$ cat src/rtl/ps2_tx.sv
// ps2_tx: PS/2 host-to-device transmitter. It sends one command byte:
// clock inhibit, request-to-send, then 8 data bits (LSB first), odd parity
// and stop, shifted out on device clock falling edges, then the device ACK
// is checked.
// Optional watchdog: define PS2_TX_TIMEOUT_EN to abort a transfer that the
// device never completes; without it tx_timeout is tied low and the block
// waits for the device indefinitely.
//
// Request handshake: tx_req is a request qualified by tx_ready. A byte is
// accepted in the cycle where tx_req & tx_ready are both 1. tx_data is
// captured in that same cycle. tx_req while busy is dropped and is not
// queued.
module ps2_tx #(
  parameter int CLK_FREQ_MHZ = 50,
  parameter int INHIBIT_US   = 100,
  parameter int TIMEOUT_US   = 15000
) (
  input  logic       clk,
  input  logic       rst_n,
  input  logic       ps2_clk_i,
  input  logic       ps2_data_i,
  output logic       ps2_clk_o,
  output logic       ps2_clk_w,
  output logic       ps2_data_o,
  output logic       ps2_data_w,
  input  logic       tx_req,
  input  logic [7:0] tx_data,
  output logic       tx_ready,
  output logic       tx_busy,
  output logic       tx_done,
  output logic       tx_ack_err,
  output logic       tx_timeout
);

  localparam int INHIBIT_CYCLES = CLK_FREQ_MHZ * INHIBIT_US;
  localparam int TIMEOUT_CYCLES = CLK_FREQ_MHZ * TIMEOUT_US;
  localparam int INH_W = (INHIBIT_CYCLES > 1) ? $clog2(INHIBIT_CYCLES) : 1;
  localparam logic [INH_W-1:0] INH_LAST = INH_W'(INHIBIT_CYCLES - 1);

  // Both durations must be at least one clock cycle.
  if (INHIBIT_CYCLES < 1 || TIMEOUT_CYCLES < 1) begin : g_bad_params
    $error("ps2_tx: INHIBIT and TIMEOUT must be at least one cycle");
  end

  typedef enum logic [2:0] {
    S_IDLE,
    S_INHIBIT,
    S_RTS,
    S_SHIFT,
    S_ACK,
    S_WAIT_REL
  } state_t;

  state_t           state;
  state_t           state_nxt;
  logic             clk_meta;
  logic             clk_s;
  logic             clk_s_d1;
  logic             data_meta;
  logic             data_s;
  logic             clk_fall;
  logic [INH_W-1:0] inh_cnt;
  logic [3:0]       bit_cnt;
  logic [8:0]       shift_q;
  logic             data_drv;
  logic             ack_err_q;
  logic             timeout_hit;

  // The lines idle high, so the synchronisers reset to 1. This avoids a false
  // falling edge after reset.
  always_ff @(posedge clk or negedge rst_n) begin
    if (!rst_n) begin
      clk_meta  <= 1'b1;
      clk_s     <= 1'b1;
      clk_s_d1  <= 1'b1;
      data_meta <= 1'b1;
      data_s    <= 1'b1;
    end else begin
      clk_meta  <= ps2_clk_i;
      clk_s     <= clk_meta;
      clk_s_d1  <= clk_s;
      data_meta <= ps2_data_i;
      data_s    <= data_meta;
    end
  end

  assign clk_fall = ~clk_s & clk_s_d1;

`ifdef PS2_TX_TIMEOUT_EN
  localparam int TO_W = $clog2(TIMEOUT_CYCLES + 1);
  logic [TO_W-1:0] to_cnt;
  logic            active;

  assign active = (state == S_RTS) || (state == S_SHIFT) ||
                  (state == S_ACK) || (state == S_WAIT_REL);

  // The watchdog counts from request-to-send until the frame ends. It is cleared whenever the block is inactive.
  always_ff @(posedge clk or negedge rst_n) begin
    if (!rst_n)      to_cnt <= '0;
    else if (active) to_cnt <= to_cnt + TO_W'(1);
    else             to_cnt <= '0;
  end

  assign timeout_hit = active && (to_cnt == TO_W'(TIMEOUT_CYCLES));
`else
  assign timeout_hit = 1'b0;
`endif

  // Register the state.
  always_ff @(posedge clk or negedge rst_n) begin
    if (!rst_n) state <= S_IDLE;
    else        state <= state_nxt;
  end

  // Next-state logic and the completion pulses. tx_done has priority over a coincident timeout.
  always_comb begin
    state_nxt  = state;
    tx_done    = 1'b0;
    tx_timeout = 1'b0;
    case (state)
      S_IDLE:     if (tx_req) state_nxt = S_INHIBIT;
      S_INHIBIT:  if (inh_cnt == INH_LAST) state_nxt = S_RTS;
      S_RTS:      state_nxt = S_SHIFT;
      S_SHIFT:    if (clk_fall && (bit_cnt == 4'd9)) state_nxt = S_ACK;
      S_ACK:      if (clk_fall) state_nxt = S_WAIT_REL;
      S_WAIT_REL: begin
        if (clk_s && data_s) begin
          tx_done   = 1'b1;
          state_nxt = S_IDLE;
        end
      end
      default:    state_nxt = S_IDLE;
    endcase
    if (timeout_hit && !tx_done) begin
      tx_timeout = 1'b1;
      state_nxt  = S_IDLE;
    end
  end

  // Datapath: capture the byte, time the inhibit, shift a bit out per device clock fall, and sample the ACK.
  always_ff @(posedge clk or negedge rst_n) begin
    if (!rst_n) begin
      inh_cnt   <= '0;
      bit_cnt   <= '0;
      shift_q   <= '0;
      data_drv  <= 1'b0;
      ack_err_q <= 1'b0;
    end else begin
      case (state)
        S_IDLE: begin
          inh_cnt <= '0;
          if (tx_req) begin
            shift_q   <= {~^tx_data, tx_data};
            ack_err_q <= 1'b0;
          end
        end
        S_INHIBIT: inh_cnt <= inh_cnt + INH_W'(1);
        S_RTS: begin
          bit_cnt  <= '0;
          data_drv <= 1'b1;
        end
        S_SHIFT: begin
          if (clk_fall) begin
            bit_cnt <= bit_cnt + 4'd1;
            if (bit_cnt == 4'd9) begin
              data_drv <= 1'b0;
            end else begin
              data_drv <= ~shift_q[0];
              shift_q  <= shift_q >> 1;
            end
          end
        end
        S_ACK:   if (clk_fall) ack_err_q <= data_s;
        default: ;
      endcase
    end
  end

  // The drive enables decode only from flops that reset asynchronously, so reset releases the lines at once.
  assign ps2_clk_w  = (state == S_INHIBIT) || (state == S_RTS);
  assign ps2_data_w = (state == S_RTS) || ((state == S_SHIFT) && data_drv);
  assign ps2_clk_o  = 1'b0;
  assign ps2_data_o = 1'b0;
  assign tx_ready   = (state == S_IDLE);
  assign tx_busy    = ~tx_ready;
  assign tx_ack_err = ack_err_q;

endmodule

$ cat config.mk
export PLATFORM = ihp-sg13g2
export DESIGN_NAME = ps2_tx
export DESIGN_NICKNAME = d
export VERILOG_FILES = /design/src/rtl/ps2_tx.sv
export SDC_FILE = /design/constraint.sdc
export NUM_CORES = 1
export LEC_CHECK = 0
export ABC_AREA = 1
export ABC_CLOCK_PERIOD_IN_PS = 1400
export BUFFER_PORTS_ARGS = -buffer_cell sg13g2_buf_2
export CORE_UTILIZATION = 40
export DETAILED_ROUTE_END_ITERATION = 16
export GPL_ROUTABILITY_DRIVEN = 0
export SYNTH_ARGS = -nofsm -noshare
export SYNTH_HDL_FRONTEND = slang
export SYNTH_SLANG_ARGS = --single-unit
$ cat constraint.sdc
create_clock -name clk -period 1.4 [get_ports clk]
set_input_delay 0.28 -clock clk [delete_from_list [all_inputs] [get_ports clk]]
set_output_delay 0.28 -clock clk [all_outputs]
set_load 0.05 [all_outputs]
======== Yosys cells after proc, flatten, opt, wreduce, memory -nomap -nowiden ========
Cells that the tools add are included.
word-level totals
  bits in registers ....................... 36
  bits of input ports ..................... 13
  output and inout port bits .............. 9
  word-level logic and storage cells ...... 67
operators by class
  add/sub/neg operators ................... 2
  equality and inequality tests ........... 14
  multiplexer cells ....................... 21
  bitwise logic cells ..................... 4
  reduce and logical (&&, ||, !) cells .... 15
operators by type and width
  cell                                                                   number
  9-bit 2-to-1 mux                                                       3
  13-bit case mux with 2 select lines                                    1
  3-bit case mux with 6 select lines                                     1
  9-bit case mux with 2 select lines                                     1
  3-bit 2-to-1 mux                                                       5
  2-bit != test, second input constant                                   7
  13-bit by 1-bit adder with 13-bit output, second input constant        1
  13-bit equality test, second input constant                            1
  4-bit case mux with 2 select lines                                     1
  2-bit nonzero test                                                     4
  8-bit XNOR reduction                                                   1
  3-bit by 2-bit equality test with 1-bit output, second input constant  2
  3-bit equality test, second input constant                             2
  1-bit 2-to-1 mux                                                       6
  5-bit AND reduction                                                    1
  4-bit by 1-bit adder with 4-bit output, second input constant          1
  4-bit equality test, second input constant                             1
  4-bit 2-to-1 mux                                                       1
  1-bit case mux with 2 select lines                                     2
  4-bit AND reduction                                                    1
  3-bit by 1-bit equality test with 1-bit output, second input constant  1
  1-bit logical AND                                                      3
  3-bit logical NOT                                                      1
  1-bit inverter                                                         3
  4 further kinds                                                        5

======== Depth between registers and ports, before layout ========
Gate-level depths: netlist of the first run.
  depth after elaboration ................. 5
  depth in mapped cells ................... 10
  gate-level depth less buffers ........... 10

======== Least setup slack after synthesis of the first run ========
No wires, ideal clock.
  path kind ............................... flip-flop to output port
  from .................................... register state[2]
  to ...................................... output port tx_busy
  arrival ................................. 0.893 ns
  path slack .............................. 0.227 ns
  stages on the path, launching flop included .. 5
  buffers on the path ..................... 0
  cells stage by stage .................... dfrbpq_1 inv_2 nand2_2 nor2_2 inv_1
between the ends
  cells in the longest elaborated chain, start to end .. 2
ends and longest elaborated chain
  what                    line  text
  start, declared         54    state_t state;
  start signal, assigned  112   else state <= state_nxt;
  3-bit logical NOT       184   assign tx_ready = (state == S_IDLE);
  named net tx_ready      28    output logic tx_ready,
  1-bit inverter          185   assign tx_busy = ~tx_ready;
  end, declared           29    output logic tx_busy,
The timed path passes the listed nets, and every way through them passes these cells.

======== Final worst setup path of the first run ========
  from .................................... register state[0]
  to ...................................... output port ps2_clk_w
between the ends
  cells in the longest elaborated chain, start to end .. 2
  elaborated cells between the ends (all ways) .. 3
  those cells by class .................... eq/ne: 2; reduce/logical: 1
ends and longest elaborated chain
  what                                                                                                                     line  text
  3-bit by 1-bit equality test with 1-bit output / 3-bit by 2-bit equality test with 1-bit output (equally long branches)  180   assign ps2_clk_w = (state == S_INHIBIT) || (state == S_RTS);
  1-bit logical OR *                                                                                                       180
  end, declared                                                                                                            23    output logic ps2_clk_w,
Mark *: on every way between the ends. The rest lies on a longest branch, timed or not.

==> implementation parameters, run 1 <==
Parameter                              Value

STA
  Number of max-fanout violations in the final report    0
  Post-layout worst setup margin    98.6 ps
  Final Max Tran Viols    0
  Post-route clock period utilization    93.0%
  Minimum clock period    between 1000 and 1500 ps
  Setup Skew    3.49 ps
  Relative slew margins    about 91%
  Unrepaired setup endpoints after global routing    no
  Final Setup Violations    0
  Maximum clock rate    768 MHz
  Summed negative setup slack over all endpoints    0 ps
  Final count of hold timing violations    0
  Transition at the pin with the smallest max-transition slack    232 ps

Synthesis
  Largest family of logic cells by synthesized area    simple AND/OR/NAND/NOR gates
  Distinct cell type count after synthesis    28
  Compound-gate portion of the synthesized area    12.4%
  Most area-hungry cell type in the Yosys netlist    dfrbpq_1
  Number of cells produced by synthesis    around 230
  Share of synthesized area occupied by flip-flops and latches    around half
  Mux contribution to synthesized area    0.532%
  Average footprint of a synthesized cell    14.9 um2
  Predominant post-synthesis flop cell    dfrbpq_1
  Cell types with the largest area share after synthesis    dfrbpq_1 52%, o21ai_1 6.9%, nand2_1 6.2%, inv_1 5.7%, a21oi_1 4.5%
  Cell area after synthesis    0.00341 mm2
  Yosys reg bits    36
  Share of the synthesized area in the top cell type    about half
  Synthesized-area fraction occupied by and/or/nand/nor cells    around 23%
  Synthesized-area fraction occupied by xor and xnor cells    2.98%
  List of most frequent post-synthesis cells    36 x dfrbpq_1, 36 x inv_1, 29 x nand2_1
  Warning count from the yosys run    1

Worst hold path
  Hold WC Path Type    in -> reg
  Worst hold endpoint    data_meta
  Launch instance of the worst min-delay path    ps2_data_i
  Number of cells on the worst hold path    2

Drt
  DRC    0
  Final WL    about 5.2 mm
  Vias per std cell    around 5.6
  Number of antenna-violating nets in the routed design    0
  Via total after detailed routing    1494
  Starting DRT DRC Count    72
  First-pass iteration count of the detailed router    4
  WL/cell    19.5 um

CTS
  H-tree levels    3
  Largest buffer count on any clock path    2
  Clock root buffer master    buf_4
  Worst skew pair latency    220 ps
  Clock-pin slew on the worst setup and hold paths    40 ps
  Number of buffers created by CTS    9
  Count of cells resized by post-cts repair    0
  TritonCTS clock tree    built
  Sinks on the clock net    36
  Number of buffers added for setup after CTS    0
  Number of buffers added to fix hold violations after cts    0

Floorplan
  Die Area    0.0162 mm2
  Die Span X    127 um
  Total I/O pin count    22
  Area of the placeable core    0.00832 mm2
  Std-Cell Rows    24
  Well tap count    0
  Initial Utilization    between 40% and 50%
  Overall die height    127 um

Global routing
  First-pass GRT wire length    ~8.6 mm
  Largest net degree at the start of global routing    9
  Aggregate global-route resource usage    4.86%
  Initial antenna violation count    0
  Number of global-route vias before repair    approximately 1500
  Aggregate global routing overflow    0

Critical path
  Number of buffers and inverters on the critical path    4
  Worst EP required    1120 ps
  Crit-path max FO    7
  Standard cell with the maximum stage delay on the critical path    dfrbpq_1
  Crit. End Element    output pin
  Crit Path Category    reg -> out
  Worst reg2reg path depth    9
  Setup slack on the worst flop-to-flop path    150 ps
  Startpoint kind of the worst setup timing path    flop
  CP peak stage delay    between 200 and 250 ps
  Worst reg2reg endpoint    shift_q[2]
  Ordered cell list for the critical path    buf_2, inv_1, nor2_1, a21oi_1, inv_1, buf_2
  Critical path's top delay family    buffers and inverters
  Crit path arrival time    1020 ps
  FF-to-FF Start    state[1]

Finish
  Ratio of cells with drive above 1 in the final layout    16.4%
  Total number of nets in the final design    roughly 280
  N_diodes    0
  Filler cell count    516
  Layout overhead on the synthesized area    10.2%
  Final std cells w/o fill    268

Place
  Setup slack at placement    187 ps
  Final HPWL DP    4.02 mm
  # placed instances    between 200 and 300
  Port buffer count    18

Flow run
  Max_cap viols    0

Run status
  Outcome    complete, no violations

Pwr
  Leak    approximately 300 nW
  Maximum VDD drop    approximately 0.0062 V
  Cell area power density    909 mW/mm2
## layer usage
layer   up-vias  track usage [%]  wire length, um
Metal3       13             7.83             2350
Metal5        -                0                0
Metal2      651             12.1             2800
Metal1      830                -                -
Metal4        0                0               66
## cell usage in the layout (no fill, tap or decap), types with 2 or more instances in the layout
| cell type | instances |
|---|---|
| nor2_2 | 4 |
| buf_2 | 18 |
| nor2b_1 | 2 |
| buf_4 | 10 |
| xnor2_1 | 6 |
| o21ai_1 | 26 |
| nor3_2 | 3 |
| inv_1 | 40 |
| tielo | 3 |
| a22oi_1 | 2 |
| dfrbpq_1 | 36 |
| nor2_1 | 19 |
| nand3_1 | 14 |
| nand2_1 | 29 |
| nand2_2 | 4 |
| buf_1 | 12 |
| nand2b_1 | 4 |
| nor3_1 | 7 |
| nand4_1 | 3 |
| inv_2 | 3 |
| a21oi_1 | 17 |
## flip-flops by register name, indices dropped and copies added (netlist names)
name / cells
data_meta: 1
clk_meta: 1
data_s: 1
tx_ack_err: 1
bit_cnt: 4
clk_s: 1
data_drv: 1
state: 3
shift_q: 9
inh_cnt: 13
clk_s_d1: 1
## per-stage QoR
step | hold slack, ps | power, mW | cell area (um2) | util (%)
floorplan | 184 | 2.70 | 3430 | -
global placement | 184 | 2.93 | 3600 | 43.3
detailed placement | 184 | 2.94 | 3600 | 43.3
CTS | 161 | 3.43 | 3750 | 45.1
global route | 151 | 3.62 | 3760 | 45.2
finish | 166 | 3.42 | 3760 | 45.2
## cell type report
cell class                      instances  area, um2  area share (%)
Inverter                               40        229            6.08
Sequential cell                        36       1760            46.9
Clock buffer                            9        131            3.47
Clock inverter                          4       21.8           0.579
Timing Repair Buffer                   31        265            7.05
Multi-Input combinational cell        145       1330            35.3
Tie cell                                3       21.8           0.579
## how the worst max path moves through the flow
stage / end / depth (start not counted) / startpoint / slack, ps
finish: ps2_clk_w / 6 / state[0] / 100
global route: tx_done / 4 / state[0] / 1
CTS: ps2_clk_w / 6 / state[0] / 10
detailed placement: shift_q[2] / 8 / state[2] / 190
global placement: shift_q[0] / 9 / state[1] / 240
floorplan: tx_busy / 4 / state[2] / 230
## kinds of logic after synthesis
group,count (synthesis)
multiplexers,1
AO/OA/AOI/OAI,46
other,1
AND/OR/NAND/NOR,91
buffers and inverters,47
XOR/XNOR,7
flip-flops,36
## power breakdown
| group | total [mW] | switching (mW) | internal [mW] |
|---|---|---|---|
| logic | 1.05 | 0.719 | 0.326 |
| registers | 1.89 | 0.105 | 1.78 |
| clock network | 0.484 | 0.240 | 0.244 |
| total | 3.42 | 1.06 | 2.35 |
Note: power is estimated with default switching activity, not from simulation.
==> run 2: changes to the inputs <==
--- a/config.mk
+++ b/config.mk
@@ -7,3 +7,2 @@
 export LEC_CHECK = 0
-export ABC_AREA = 1
 export ABC_CLOCK_PERIOD_IN_PS = 1400
==> constraint.sdc (replaced) <==
create_clock -name clk -period 1.4 [get_ports clk]
set_input_delay 0.07 -clock clk [delete_from_list [all_inputs] [get_ports clk]]
set_output_delay 0.07 -clock clk [all_outputs]
set_load 0.05 [all_outputs]
==> implementation parameters, run 2 <==
Parameter                              Value

Critical path
  Number of buffers and inverters on the critical path    1
  Total number of cells along the worst setup path    6
  Crit. End Element    flop
  Crit Path Category    reg -> reg
  Ordered cell list for the critical path    nand2b_1, nor2_2, nand2b_2, o21ai_1, buf_1, mux2_1
  Worst setup path endpoint    shift_q[4]
  Startpoint kind of the worst setup timing path    flop
  Worst reg2reg endpoint    shift_q[4]
  Standard cell with the maximum stage delay on the critical path    dfrbpq_1
  Crit-path max FO    7
  Crit path arrival time    1350 ps
  Worst reg2reg path depth    6
  Start point of the critical path    state[1]
  CP peak stage delay    260 ps
  Critical path's top delay family    simple AND/OR/NAND/NOR gates
  Worst EP required    1500 ps
  Setup slack on the worst flop-to-flop path    160 ps
  FF-to-FF Start    state[1]

Worst hold path
  Hold WC Path Type    in -> async

Finish
  Filler cell count    513
  Final std cells w/o fill    240
  Ratio of cells with drive above 1 in the final layout    15.0%
  Total number of nets in the final design    about 250
  Commonest cells after routing, fill and taps aside    36 x dfrbpq_1, 19 x o21ai_1, 19 x buf_2
  Number of flip-flops under the largest register name    13
  N_diodes    0
  Layout overhead on the synthesized area    11.4%
  Register with the highest flop count    inh_cnt
  Leading registers by flop count    inh_cnt x13, shift_q x9, bit_cnt x4
  Most common cell after layout, fill and taps aside    dfrbpq_1

STA
  Min Hold Slack    between 80 and 90 ps
  Final Setup Violations    0
  Unrepaired setup endpoints after global routing    no
  Post-route clock period utilization    88.7%
  Setup Skew    5.31 ps
  Summed negative setup slack over all endpoints    0 ps
  Final count of hold timing violations    0
  Maximum clock rate    ~800 MHz
  Relative slew margins    88.8%
  Post-layout worst setup margin    158 ps
  Number of max-fanout violations in the final report    0
  Transition at the pin with the smallest max-transition slack    approximately 280 ps
  Final Max Tran Viols    0
  Minimum clock period    1240 ps

Synthesis
  Share of the synthesized area in the top cell type    51.1%
  Dominant cell by count in the synthesized netlist    dfrbpq_1
  Cell area after synthesis    0.00345 mm2
  Predominant post-synthesis flop cell    dfrbpq_1
  Synthesized-area fraction occupied by xor and xnor cells    5.88%
  Mux contribution to synthesized area    10.1%
  Warning count from the yosys run    1
  Yosys reg bits    36
  List of most frequent post-synthesis cells    36 x dfrbpq_1, 19 x o21ai_1, 17 x mux2_1
  Compound-gate portion of the synthesized area    under 10%
  Synthesized-area fraction occupied by and/or/nand/nor cells    18.9%
  Cell types with the largest area share after synthesis    dfrbpq_1 51%, mux2_1 8.9%, o21ai_1 5.0%, xnor2_1 3.8%, nand2_1 3.4%
  Distinct cell type count after synthesis    31
  Most area-hungry cell type in the Yosys netlist    dfrbpq_1
  Share of synthesized area occupied by flip-flops and latches    51.1%
  Largest family of logic cells by synthesized area    simple AND/OR/NAND/NOR gates
  Number of cells produced by synthesis    between 150 and 200
  Average footprint of a synthesized cell    between 15 and 20 um2

Pwr
  Cell area power density    497 mW/mm2
  Maximum VDD drop    0.00330 V
  Total power    1.92 mW
  Leak    299 nW

CTS
  Worst skew pair latency    220 ps
  Clock root buffer master    buf_4
  Largest buffer count on any clock path    2
  Number of buffers created by CTS    9
  H-tree levels    3
  TritonCTS clock tree    built
  Clock-pin slew on the worst setup and hold paths    around 40 ps
  Number of buffers added for setup after CTS    0
  Count of cells resized by post-cts repair    0
  Sinks on the clock net    36

Drt
  Metal4 wire length    45 um
  Vias per std cell    5.80
  DRC    0
  Total length of routed Metal3 wires    2.25 mm
  Starting DRT DRC Count    64
  Metal2 wire length    2.99 mm
  Via total after detailed routing    about 1400
  Number of antenna-violating nets in the routed design    0
  Final WL    5.28 mm
  WL/cell    between 20 and 25 um
  First-pass iteration count of the detailed router    4

Floorplan
  Area of the placeable core    0.00840 mm2
  Total I/O pin count    22
  Die Span X    between 100 and 150 um
  Overall die height    128 um
  Initial Utilization    41.1%
  Die Area    approximately 0.016 mm2
  Std-Cell Rows    24
  Well tap count    0

Place
  Port buffer count    18
  Setup slack at placement    around 190 ps
  Final HPWL DP    roughly 4.0 mm
  # placed instances    around 230

Global routing
  Aggregate global-route resource usage    4.79%
  Largest net degree at the start of global routing    9
  Aggregate global routing overflow    0
  Initial antenna violation count    0
  First-pass GRT wire length    8.42 mm
  Number of global-route vias before repair    1459

Flow run
  Max_cap viols    0

Run status
  Outcome    complete, no violations
==> run 2: timing repair <==
item,CTS,global route
hold buffers,2,0
endpoints found under the hold margin,2,0
setup endpoints to repair,0,0
==> run 2: worst register-to-register path, stage by stage (launching register included) <==
cell and delay (ps):
dfrbpq_1 260, nand2b_1 130, nor2_2 110, nand2b_2 130, o21ai_1 130, buf_1 170
mux2_1 190
==> run 2: logic make-up after synthesis <==
family                    count (synthesis)
buffers and inverters                    21
other                                     1
AOI/OAI and AO/OA                        34
muxes                                    19
DFF                                      36
and+or+nand+nor                          73
xor gates and xnor gates                 14
==> run 2: layout make-up <==
cell class	instances	area [um2]	area share (%)
sequential	36	1760	45.8
tie	3	21.8	0.566
inverter	14	78.0	2.03
multi-input combinational	140	1530	39.9
clock inverter	4	21.8	0.566
timing repair buffer	34	299	7.78
clock buffer	9	131	3.39
==> run 2: worst min-delay path by stage <==
| stage | startpoint | endpoint | slack (ps) | cells after the start |
|---|---|---|---|---|
| after detailed placement | ps2_clk_i | clk_meta | 180 | 2 |
| after floorplan | ps2_clk_i | clk_meta | 120 | 1 |
| after global routing | rst_n | data_meta | 70 | 1 |
| after CTS | rst_n | data_meta | 80 | 1 |
| after global placement | ps2_clk_i | clk_meta | 180 | 2 |
| final | rst_n | data_meta | 90 | 1 |
==> run 2: power by group <==
part           internal (mW)  switching [mW]
sequential              1.37         0.00253
combinational         0.0319          0.0371
clock                  0.244           0.229
==> run 2: stage by stage <==
| step | utilization [%] | instance area [um2] |
|---|---|---|
| after CTS | 45.8 | 3850 |
| after detailed placement | 43.6 | 3670 |
| final | 45.8 | 3850 |
| after global routing | 45.8 | 3850 |
| after floorplan | - | 3470 |
| after global placement | 43.6 | 3670 |
==> run 2: per-layer routing <==
layer / track usage (%) / vias to the layer above / part of all wire (%)
Metal1: - / 781 / -
Metal2: 11.6 / 601 / 57
Metal3: 7.93 / 11 / 43
Metal4: 0 / 0 / 0.85
Metal5: 0 / - / 0
==> run 3: changes to the inputs <==
BUFFER_PORTS_ARGS = not set   (was -buffer_cell sg13g2_buf_2)
CORE_ASPECT_RATIO = 0.75   (was not set)
CORE_MARGIN = 22   (was not set)
DONT_BUFFER_PORTS = 1   (was not set)
==> implementation parameters, run 3 (synthesis gave the netlist of run 2 again) <==
Parameter                              Value

Run status
  Outcome    complete, no violations

STA
  Maximum clock rate    790 MHz
  Number of max-fanout violations in the final report    0
  Post-route clock period utilization    90.4%
  Transition at the pin with the smallest max-transition slack    311 ps
  Final count of hold timing violations    0
  Relative slew margins    between 80 and 90%
  Minimum clock period    1270 ps
  Final Setup Violations    0
  Setup Skew    5.86 ps
  Unrepaired setup endpoints after global routing    no
  Final Max Tran Viols    0
  Summed negative setup slack over all endpoints    0 ps

Place
  Port buffer count    0
  Final HPWL DP    3.78 mm
  # placed instances    206

Worst hold path
  Hold WC Path Type    in -> reg

Critical path
  Crit Path Category    reg -> out
  Crit. End Element    output pin
  Crit-path max FO    7
  Startpoint kind of the worst setup timing path    flop
  Crit path arrival time    1200 ps
  Worst EP required    roughly 1300 ps

Global routing
  Aggregate global routing overflow    0
  First-pass GRT wire length    between 8 and 9 mm
  Largest net degree at the start of global routing    37
  Aggregate global-route resource usage    4.03%
  Initial antenna violation count    0
  Metal2 demand-to-capacity share in global routing    9.10%
  Most Used Layer, Global Route    Metal2
  Metal4 Track Usage GR    0%
  Number of global-route vias before repair    between 1000 and 1500
  Metal3 track demand over resource    7.24%

Floorplan
  Area of the placeable core    0.00850 mm2
  Die Span X    151 um
  Initial Utilization    40.7%
  Total I/O pin count    22
  Well tap count    0
  Overall die height    124 um
  Die Area    0.0188 mm2
  Std-Cell Rows    21

CTS
  TritonCTS clock tree    built
  Number of buffers created by CTS    9
  Largest buffer count on any clock path    2
  H-tree levels    3
  Sinks on the clock net    36
  Clock-pin slew on the worst setup and hold paths    40 ps
  Clock root buffer master    buf_4
  Number of buffers added for setup after CTS    0
  Worst skew pair latency    230 ps

Finish
  Leading registers by flop count    inh_cnt x13, shift_q x9, bit_cnt x4
  Total number of nets in the final design    239
  Most common cell after layout, fill and taps aside    dfrbpq_1
  N_diodes    0
  Area taken by multi-input logic gates    about 0.0015 mm2
  Commonest cells after routing, fill and taps aside    36 x dfrbpq_1, 19 x o21ai_1, 17 x inv_1, 17 x mux2_1
  Area occupied by registers    around 0.0018 mm2
  Number of flip-flops under the largest register name    13
  Layout overhead on the synthesized area    8.35%
  Filler cell count    521
  Ratio of cells with drive above 1 in the final layout    under 10%
  Register with the highest flop count    inh_cnt
  Final std cells w/o fill    228

Drt
  DRC    0
  Via total after detailed routing    1363
  Final WL    5.35 mm
  Number of antenna-violating nets in the routed design    0
  Vias per std cell    about 6
  Starting DRT DRC Count    43
  First-pass iteration count of the detailed router    4
  WL/cell    23.5 um

Pwr
  Cell area power density    511 mW/mm2
  Maximum VDD drop    between 0.003 and 0.004 V
  Leak    slightly above 300 nW

Flow run
  Max_cap viols    0
[run 3: final cells by class]
| type | count | share of cell area (%) |
|---|---|---|
| tie cells | 3 | 0.582 |
| flip-flops and latches | 36 | 47.1 |
| repair buffers | 22 | 5.14 |
| multi-input cells | 140 | 41.0 |
| inverters | 14 | 2.08 |
| clock buffers | 9 | 3.49 |
| clock inverters | 4 | 0.582 |
[run 3: metal layers]
layer   part of all wire (%)  wire, um
Metal2                    51      2710
Metal3                    48      2590
Metal4                  0.92        49
Metal5                     0         0
[run 3: worst max-delay path: stages (launching register included)]
cell and delay, ps:
dfrbpq_1 220, or2_1 200, nor2_2 80, buf_2 200, inv_1 80, buf_1 190
[run 3: path summary, 6_finish.rpt]
| path | startpoint | endpoint | slack, ps | depth (start not counted) |
|---|---|---|---|---|
| setup / recovery | state[1] | tx_busy | 130 | 5 |
| hold reg to reg | data_meta | data_s | 190 | 0 |
| min in group asynchronous | rst_n | inh_cnt[6] | 480 | 2 |
| hold / removal | tx_req | shift_q[8] | 40 | 3 |
| setup reg to reg | state[1] | shift_q[1] | 160 | 6 |
| max in group asynchronous | rst_n | state[1] | 530 | 3 |
[run 3: report_power, final]
group          internal, mW  switching, mW
sequential             1.37        0.00222
combinational        0.0251         0.0340
clock                 0.244          0.237
total                  1.64          0.273
[run 3: repair_timing]
action / CTS / global route
hold endpoints to repair: 38 / 0
setup endpoints to repair: 1 / 7
hold buffers: 3 / 0
pin swaps: 0 / 0
resized for setup: 1 / 1
[run 3: per-stage QoR]
step	setup WS, ps	power [mW]	area [um2]	hold slack, ps	util, %
2_1_floorplan	205	1.42	3470	121	-
4_1_cts	75.3	1.93	3700	37.2	43.5
3_5_place_dp	85.3	1.43	3490	123	41.1
3_3_place_gp	154	1.43	3490	123	41.1
6_report	134	1.91	3740	43.0	44.1
5_1_grt	33.4	1.98	3740	31.6	44.1
